**src/rtl/uart_pkg.sv**
```systemverilog
// Shared types and constants for the UART transmit scheduler.
package uart_pkg;

    // Scheduler states; IDLE is the only state in which a grant can happen.
    typedef enum logic [1:0] {
        IDLE   = 2'd0,
        LAUNCH = 2'd1,
        FRAME  = 2'd2,
        GAP    = 2'd3
    } sched_state_t;

    // Bits on the wire per frame: start + 8 data + stop.
    localparam int UART_FRAME_BITS = 10;

    // 9600 baud at 100 MHz.
    localparam int DEFAULT_CLKS_PER_BIT = 10416;

endpackage

```
**src/rtl/uart_rr_arbiter.sv**
```systemverilog
// Winner select for the UART scheduler. Round-robin by default: the search
// starts at the pointer and wraps upward; the pointer moves past the winner
// whenever a grant is taken (advance). With UART_SCHED_FIXED_PRIO_EN defined,
// the lowest-index requester always wins and no pointer exists.
module uart_rr_arbiter #(
    parameter int N_REQ = 4,
    localparam int IDX_W = $clog2(N_REQ)
) (
    input  logic             clock,
    input  logic             reset,
    input  logic [N_REQ-1:0] req,
    input  logic             advance,
    output logic [IDX_W-1:0] grant_idx,
    output logic             grant_any
);

`ifdef UART_SCHED_FIXED_PRIO_EN

    // Lowest index wins: scan downward so the last hit is the smallest index.
    always_comb begin
        grant_any = 1'b0;
        grant_idx = '0;
        for (int k = N_REQ - 1; k >= 0; k--) begin
            if (req[k]) begin
                grant_any = 1'b1;
                grant_idx = IDX_W'(k);
            end
        end
    end

`else

    logic [IDX_W-1:0] ptr_q;
    int               cand;

    // Pointer points just past the last winner so every requester gets a turn.
    always_ff @(posedge clock or negedge reset) begin
        if (!reset) begin
            ptr_q <= '0;
        end else if (advance) begin
            ptr_q <= (grant_idx == IDX_W'(N_REQ - 1)) ? '0 : grant_idx + IDX_W'(1);
        end
    end

    // Scan offsets from far to near so the nearest requester after the pointer wins.
    always_comb begin
        grant_any = 1'b0;
        grant_idx = '0;
        cand      = 0;
        for (int k = N_REQ - 1; k >= 0; k--) begin
            cand = int'(ptr_q) + k;
            if (cand >= N_REQ) begin
                cand = cand - N_REQ;
            end
            if (req[cand]) begin
                grant_any = 1'b1;
                grant_idx = IDX_W'(cand);
            end
        end
    end

`endif

endmodule

```
**src/rtl/uart_tx_scheduler.sv**
```systemverilog
// Shares one UART transmitter among N_REQ byte producers. A grant latches the
// winner's byte onto uart_data, raises uart_start for START_HOLD cycles, then
// holds the line for the rest of the frame plus GAP_CYCLES before the next
// grant. The transmitter gives no done indication, so the frame is timed here.
// Optional macro: UART_SCHED_FIXED_PRIO_EN selects fixed lowest-index priority.
//
// Handshake: a requester holds req_valid[i] high with stable data until it sees
// the single-cycle req_ack[i]; the byte is captured on that same edge and the
// requester may present its next byte from the following cycle on.
module uart_tx_scheduler
    import uart_pkg::*;
#(
    parameter int N_REQ        = 4,
    parameter int CLKS_PER_BIT = DEFAULT_CLKS_PER_BIT,
    parameter int START_HOLD   = 10,
    parameter int GAP_CYCLES   = 16,
    localparam int IDX_W       = $clog2(N_REQ)
) (
    input  logic               clock,
    input  logic               reset,
    input  logic [N_REQ-1:0]   req_valid,
    input  logic [8*N_REQ-1:0] req_data,
    output logic [N_REQ-1:0]   req_ack,
    output logic               uart_start,
    output logic [7:0]         uart_data,
    output logic               busy,
    output logic [IDX_W-1:0]   owner,
    output logic [1:0]         state_dbg
);

    localparam int FRAME_CYCLES = UART_FRAME_BITS * CLKS_PER_BIT;
    localparam int CNT_W        = $clog2(FRAME_CYCLES + 1);

    // Each load is "cycles in state minus one"; the state exits when the count is 0.
    // LAUNCH plus FRAME together span exactly one frame measured from the first start cycle.
    localparam logic [CNT_W-1:0] LAUNCH_LOAD = CNT_W'(START_HOLD - 1);
    localparam logic [CNT_W-1:0] FRAME_LOAD  = CNT_W'(FRAME_CYCLES - START_HOLD - 1);
    localparam logic [CNT_W-1:0] GAP_LOAD    = CNT_W'((GAP_CYCLES > 0) ? GAP_CYCLES - 1 : 0);

    sched_state_t     state_q, state_d;
    logic [CNT_W-1:0] cnt_q, cnt_d;
    logic             advance;
    logic [IDX_W-1:0] grant_idx;
    logic             grant_any;

    uart_rr_arbiter #(
        .N_REQ (N_REQ)
    ) u_arb (
        .clock     (clock),
        .reset     (reset),
        .req       (req_valid),
        .advance   (advance),
        .grant_idx (grant_idx),
        .grant_any (grant_any)
    );

    // State and shared down-counter registers.
    always_ff @(posedge clock or negedge reset) begin
        if (!reset) begin
            state_q <= IDLE;
            cnt_q   <= '0;
        end else begin
            state_q <= state_d;
            cnt_q   <= cnt_d;
        end
    end

    // Next-state logic; the counter reloads on every state entry.
    always_comb begin
        state_d = state_q;
        cnt_d   = cnt_q;
        advance = 1'b0;
        case (state_q)
            IDLE: begin
                if (grant_any) begin
                    state_d = LAUNCH;
                    cnt_d   = LAUNCH_LOAD;
                    advance = 1'b1;
                end
            end
            LAUNCH: begin
                if (cnt_q == '0) begin
                    state_d = FRAME;
                    cnt_d   = FRAME_LOAD;
                end else begin
                    cnt_d = cnt_q - CNT_W'(1);
                end
            end
            FRAME: begin
                if (cnt_q == '0) begin
                    if (GAP_CYCLES == 0) begin
                        state_d = IDLE;
                        cnt_d   = '0;
                    end else begin
                        state_d = GAP;
                        cnt_d   = GAP_LOAD;
                    end
                end else begin
                    cnt_d = cnt_q - CNT_W'(1);
                end
            end
            GAP: begin
                if (cnt_q == '0) begin
                    state_d = IDLE;
                    cnt_d   = '0;
                end else begin
                    cnt_d = cnt_q - CNT_W'(1);
                end
            end
            default: begin
                state_d = IDLE;
                cnt_d   = '0;
            end
        endcase
    end

    // Grant-edge captures: byte, owner and a one-cycle ack to the winner.
    always_ff @(posedge clock or negedge reset) begin
        if (!reset) begin
            req_ack   <= '0;
            uart_data <= '0;
            owner     <= '0;
        end else begin
            req_ack <= '0;
            if (advance) begin
                req_ack[grant_idx] <= 1'b1;
                uart_data          <= req_data[{grant_idx, 3'b000} +: 8];
                owner              <= grant_idx;
            end
        end
    end

    // Start and busy decode straight from the state register, so an async
    // reset drops them in the same cycle.
    always_comb begin
        uart_start = (state_q == LAUNCH);
        busy       = (state_q != IDLE);
        state_dbg  = state_q;
    end

endmodule

```
**config.mk**
```make
export PLATFORM = ihp-sg13g2
export DESIGN_NAME = uart_tx_scheduler
export DESIGN_NICKNAME = d
export VERILOG_FILES = /design/src/rtl/uart_pkg.sv /design/src/rtl/uart_rr_arbiter.sv /design/src/rtl/uart_tx_scheduler.sv
export SDC_FILE = /design/constraint.sdc
export NUM_CORES = 1
export LEC_CHECK = 0
export BUFFER_PORTS_ARGS = -buffer_cell sg13g2_buf_4
export CAP_MARGIN = 20
export CORE_MARGIN = 30
export CORE_UTILIZATION = 29
export DETAILED_ROUTE_END_ITERATION = 12
export GPL_TIMING_DRIVEN = 0
export PLACE_DENSITY = 0.48
export SLEW_MARGIN = 20
export SYNTH_ARGS = -nofsm -noshare
export SYNTH_HDL_FRONTEND = slang
export SYNTH_SLANG_ARGS = --single-unit
```
**constraint.sdc**
```tcl
create_clock -name clock -period 1.3 [get_ports clock]
set_input_delay 0.195 -clock clock [delete_from_list [all_inputs] [get_ports clock]]
set_output_delay 0.195 -clock clock [all_outputs]
set_load 0.05 [all_outputs]
```
==> impl_metrics.yaml, run 1 <==
worst_setup_path:
  required_ps: 1420
  r2r_end: "uart_data[3]"
  rrSetupSlack_ps: 70
  cp-start-kind: "flop"
  reg2regPathDepth: 11
  rr_startpoint: "state_dbg[1]"
  end_kind: "flop"
  critical_path_class: "flop to flop"
  crit_fanout: 8
  crit_arrival_ps: 1350
clock_network:
  numCtsBuffers: 9
  clock_sink_count: 35
  clkLatencyLatePin_ps: 230
  path_clk_slew_ps: 40
  cts_root_buf: "buf_4"
  cts_tree: "built"
  post_cts_hold_buffer_count: 0
  htreeDepth: 3
  clk_path_buf_depth: 2
place:
  globalplace.congestion: 0.561
  place_ws_ps: -451
  numPortBuffers: 55
  dp_hpwl_um: 7940
  dpl_cell_area_mm2: 0.00473
sta:
  fin_skew_ps: 7.47
  fin_crit_ps: 1230
  fmax_mhz: 811
  drv_slew: 0
  slew_headroom: 0.864
  rsz0062_at_grt: "yes"
  setup_violations: 0
  worst_slack_ps: 67.0
  fin_crit_sh: 0.948
  drv_fanout: 0
  tns_ps: 0
  finalHoldViolCount: 0
  hold_slack_ps: 140
  worstMarginPinSlew_ps: 340
yosys:
  synth.avg_cell_area_um2: 15.6
  synth-simple-area-share: 0.291
  synth-compound-area-share: 0.176
  syn_area_mm2: 0.00381
  synth_seq_cells: 35
  yosysWarnings: 1
  ys_types: 31
  synth_nets: 283
  muxShareOfSynthArea: 0
  seq_area_frac_synth: 0.450
  synth_flop_cell: "dfrbpq_1"
  netlist_instances: 245
  synth_xor_area_frac: 0.0343
  synth_comb_area_leader: "simple AND/OR/NAND/NOR gates"
routing:
  postRouteAntennaNets: 0
  wl_metal2_um: 4880
  avgRoutedWirePerCell_um: 29.6
  wl_metal4_um: 380
  dr_wl_metal3_um: 5170
  drt_drc_violations_left: 0
  dr.pass1.iters: 4
  topRoutingLayerUsed: "Metal5"
  routed_wl_um: 10400
  dr_total_vias: 2132
  drt_iter0_drc: 98
  vias_per_cell: 6.06
grt:
  grt_max_degree: 9
  antenna_found_initial: 0
  grt_pass1_wl_um: 15500
  track_usage: 0.0464
  grt-ovfl-total: 0
  grt_pass1_vias: 2221
layout:
  drive_gt1_frac: 0.307
  synthToLayoutAreaGrowth_pct: 37.2
  fin_area_mm2: 0.00523
  fillCellCount: 838
  finalNetCount: 387
  n_antenna_cell: 0
status:
  outcome: "completed"
floorplanning:
  coreArea_mm2: 0.0130
  rows: 30
  tapCellCount: 0
  dieWidth_um: 175
  ios: 56
  start_util: 0.294
  dieArea_mm2: 0.0305
  die_y_um: 175
min_path:
  hp-class: "primary input to async pin"
power:
  p_total_mw: 4.45
  ir_drop_mv: 7.04
  leakagePower_nw: 510
  p_per_area_mw_per_mm2: 850
run:
  cap_viol_max_count: 0
-- flip-flops by register name, summed over array words and instances (netlist names) --
signal	cells
cnt_q	17
req_ack	4
state_dbg	2
u_arb.ptr_q	2
owner	2
uart_data	8
-- through the flow --
stage | std cells | utilization
after floorplan | 245 | -
after global placement | 300 | 0.356
after detailed placement | 316 | 0.365
after CTS | 348 | 0.396
after global routing | 352 | 0.404
final | 352 | 0.404
-- layout by cell type, fill, tap and decap left out, types with 5 or more instances in the layout --
master / count
buf_8: 5
a21oi_1: 15
a221oi_1: 9
nand3_1: 26
o21ai_1: 34
inv_1: 12
nand2b_1: 7
buf_1: 27
and2_1: 9
nor2_1: 11
nor3_1: 8
nand2_1: 10
buf_2: 10
xnor2_1: 7
buf_4: 76
dfrbpq_1: 33
or3_1: 9
-- critical path: stages, from the launching register on --
cell and delay, ps:
dfrbpq_1 180, buf_4 80, buf_4 90, nor2_2 120, inv_4 50, nor2_2 70
nand4_1 90, buf_2 110, buf_4 80, buf_8 90, a21oi_1 90, or3_1 90
-- layer usage --
layer,vias to the layer above,global-route usage
Metal5,-,0
Metal4,2,0
Metal3,57,0.0829
Metal2,945,0.105
Metal1,1128,-
-- cells by family after synthesis --
group,count (synthesis)
AND/OR/NAND/NOR,111
buffers and inverters,24
XOR/XNOR,9
flip-flops,35
AO/OA/AOI/OAI,66
-- power breakdown --
part | switching (mW) | total (mW) | internal [mW]
registers | 0.242 | 2.28 | 2.04
logic | 0.883 | 1.62 | 0.739
clock network | 0.278 | 0.544 | 0.265
-- worst max path at each step --
stage	from	slack [ps]	end
global route	u_arb.ptr_q[1]	-10	uart_data[5]
detailed placement	state_dbg[1]	-450	uart_data[3]
finish	state_dbg[1]	70	uart_data[3]
CTS	state_dbg[1]	2	cnt_q[7]
global placement	req_valid[1]	-130	cnt_q[7]
floorplan	state_dbg[1]	5	uart_data[6]
-- cells in the mapped netlist (3+ instances only) --
| cell | count | share of area |
|---|---|---|
| xnor2_1 | 7 | 0.027 |
| buf_4 | 3 | 0.011 |
| a21oi_1 | 17 | 0.040 |
| nor2_1 | 11 | 0.021 |
| dfrbpq_1 | 35 | 0.45 |
| nor3_1 | 8 | 0.019 |
| buf_1 | 9 | 0.017 |
| a21o_1 | 4 | 0.013 |
| a221oi_1 | 9 | 0.034 |
| nand2_1 | 11 | 0.021 |
| and3_1 | 3 | 0.010 |
| and2_1 | 10 | 0.024 |
| inv_1 | 7 | 0.010 |
| nand3b_1 | 4 | 0.013 |
| or3_1 | 9 | 0.030 |
| nand3_1 | 26 | 0.062 |
| buf_2 | 4 | 0.0095 |
| nand4_1 | 4 | 0.011 |
| nor4_2 | 4 | 0.023 |
| nor2_2 | 3 | 0.0086 |
| nand2b_1 | 8 | 0.019 |
| nor2b_1 | 4 | 0.0095 |
| o21ai_1 | 34 | 0.081 |
-- final cells by class --
| cell class | instances | area [um2] | share of cell area |
|---|---|---|---|
| multi-input cells | 186 | 1930 | 0.369 |
| flip-flops and latches | 35 | 1720 | 0.328 |
| repair buffers | 95 | 1230 | 0.235 |
| plain buffers | 14 | 147 | 0.0281 |
| clock buffers | 9 | 131 | 0.0250 |
| inverters | 8 | 49.0 | 0.00936 |
| clock inverters | 5 | 27.2 | 0.00520 |
-- what timing repair did --
| item | 4_1_cts | 5_1_grt |
|---|---|---|
| setup buffers | 20 | 5 |
| resized for setup | 25 | 13 |
| endpoints found under the setup margin | 32 | 18 |
| pin swaps | 7 | 6 |
(Power assumes the default switching activity.)
==> run 2, diff against run 1 <==
CELL_PAD_IN_SITES_DETAIL_PLACEMENT = 0   (was default)
CELL_PAD_IN_SITES_GLOBAL_PLACEMENT = 1   (was default)
PLACE_DENSITY = 0.58   (was 0.48)
SYNTH_HIERARCHICAL = 1   (was default)
==> impl_metrics.yaml, run 2 <==
status:
  outcome: "completed"
worst_setup_path:
  required_ps: 1410
  critical_path_class: "flop to flop"
  end_kind: "flop"
  cp_cell_sequence: "mux2_1 -> a221oi_1 -> buf_1 -> mux4_1 -> mux2_1"
  crit_path_max_incr_delay_ps: 250
  crit_path_top_delay_cell: "mux4_1"
  crit_arrival_ps: 1340
  cp-start-kind: "flop"
  path_common_cell: "mux2_1"
  crit_fanout: 6
power:
  leakagePower_nw: 459
  p_total_mw: 2.85
  p_per_area_mw_per_mm2: 600
  ir_drop_mv: 3.80
routing:
  postRouteAntennaNets: 0
  avgRoutedWirePerCell_um: 30.2
  wl_metal4_um: 66
  dr_total_vias: 1640
  wl_metal2_um: 4980
  dr.pass1.iters: 4
  dr_wl_metal3_um: 3320
  drt_drc_violations_left: 0
  routed_wl_um: 8390
  topRoutingLayerUsed: "Metal5"
  drt_iter0_drc: 81
  vias_per_cell: 5.90
yosys:
  yosysMostFrequentCell: "dfrbpq_1"
  seq_area_frac_synth: 0.491
  yosysWarnings: 4
  syn_area_mm2: 0.00349
  yosys.area.top_type_share: 0.491
  synth_area_leader_cell: "dfrbpq_1"
  synth_nets: 222
  synth.top_cells.by_count: "35 x dfrbpq_1, 17 x nor2_1, 12 x nand3_1"
  synth_flop_cell: "dfrbpq_1"
  synth_area_leaders: "dfrbpq_1 49%, mux4_1 8.7%, mux2_1 5.2%"
  netlist_instances: 184
  ys_types: 37
  synth.avg_cell_area_um2: 19.0
  synth_seq_cells: 35
sta:
  setup_violations: 0
  fin_skew_ps: 7.14
  slew_headroom: 0.857
  fmax_mhz: 812
  fin_crit_sh: 0.948
  hold_slack_ps: 288
  worstMarginPinSlew_ps: 358
  tns_ps: 0
  fin_crit_ps: 1230
  drv_slew: 0
  drv_fanout: 0
  finalHoldViolCount: 0
  rsz0062_at_grt: "yes"
layout:
  n_antenna_cell: 0
  layout_commonest_cell: "buf_4"
  postLayoutCoreUtil: 0.410
  finalNetCount: 313
  fin_area_mm2: 0.00475
  reg_top3: "cnt_q (17), uart_data (8), req_ack (4)"
  largest_reg_flops: 17
  synthToLayoutAreaGrowth_pct: 36.1
  top_register: "cnt_q"
  final_cell_mix: "69 x buf_4, 31 x dfrbpq_1, 17 x buf_1, 17 x nor2_1, 13 x inv_1"
  drive_gt1_frac: 0.356
min_path:
  hp-class: "flop to flop"
clock_network:
  cts_root_buf: "buf_4"
  clkLatencyLatePin_ps: 220
  clock_sink_count: 35
  post_cts_hold_buffer_count: 0
  numCtsBuffers: 9
  path_clk_slew_ps: 40
  clk_path_buf_depth: 2
  cts_tree: "built"
  htreeDepth: 3
floorplanning:
  coreArea_mm2: 0.0116
  dieWidth_um: 170
  dieArea_mm2: 0.0288
  rows: 28
  die_y_um: 170
  tapCellCount: 0
  start_util: 0.302
  ios: 56
place:
  dp_hpwl_um: 6640
  dpl_cell_area_mm2: 0.00440
  numPortBuffers: 55
  globalplace.congestion: 0.480
grt:
  grt_max_degree: 9
  grt_pass1_vias: 1782
  track_usage: 0.0403
  antenna_found_initial: 0
  grt-ovfl-total: 0
  grt_pass1_wl_um: 12500
run:
  cap_viol_max_count: 0
run 2: repair_timing:
item / 4_1_cts / 5_1_grt
endpoints found under the setup margin: 34 / 23
pin swaps: 4 / 4
setup buffers: 4 / 7
gates resized for setup: 16 / 10
run 2: worst max-delay path: cells and delay by family (launching register included):
| kind | cells | cell delay, ps |
|---|---|---|
| buf+inv | 1 | 180 |
| compound gates | 1 | 200 |
| mux | 3 | 530 |
| flops | 1 | 220 |
run 2: report_power, final:
group | switching, mW | internal (mW) | total (mW)
clock | 0.261 | 0.265 | 0.527
combinational | 0.225 | 0.301 | 0.526
sequential | 0.108 | 1.69 | 1.80
run 2: path summary, 6_finish.rpt:
kind / start / depth (start not counted) / end / slack (ps)
max: u_arb/ptr_q[1] / 5 / uart_data[6] / 70
min: owner[0] / 2 / owner[0] / 290
max reg2reg: u_arb/ptr_q[1] / 5 / uart_data[6] / 70
min reg2reg: owner[0] / 2 / owner[0] / 290
max in group asynchronous: reset / 3 / uart_data[3] / 680
min in group asynchronous: reset / 2 / state_dbg[1] / 320
run 2: per-layer routing:
metal	vias up	global-route usage
Metal1	885	-
Metal2	725	0.105
Metal3	23	0.0610
Metal4	7	0
Metal5	-	0
run 2: logic make-up after synthesis:
family / count (synthesis) / share of synthesized area
buffers and inverters: 19 / 0.0457
muxes: 18 / 0.139
DFF: 35 / 0.491
and+or+nand+nor: 76 / 0.212
AOI/OAI and AO/OA: 29 / 0.0831
xor gates and xnor gates: 7 / 0.0291
run 2: layout make-up:
cell class	count	area [um2]
Fill cell	720	6830
Sequential cell	35	1720
Multi-Input combinational cell	130	1620
Timing Repair Buffer	80	1080
Clock buffer	9	131
Buffer	7	92.5
Inverter	12	76.2
Clock inverter	5	27.2
run 2: stage by stage:
| step | setup WS (ps) | instances |
|---|---|---|
| detailed placement | -366 | 254 |
| CTS | 9.55 | 271 |
| finish | 68.1 | 278 |
| global placement | -218 | 239 |
| floorplan | 12.5 | 184 |
| global route | -16.8 | 278 |
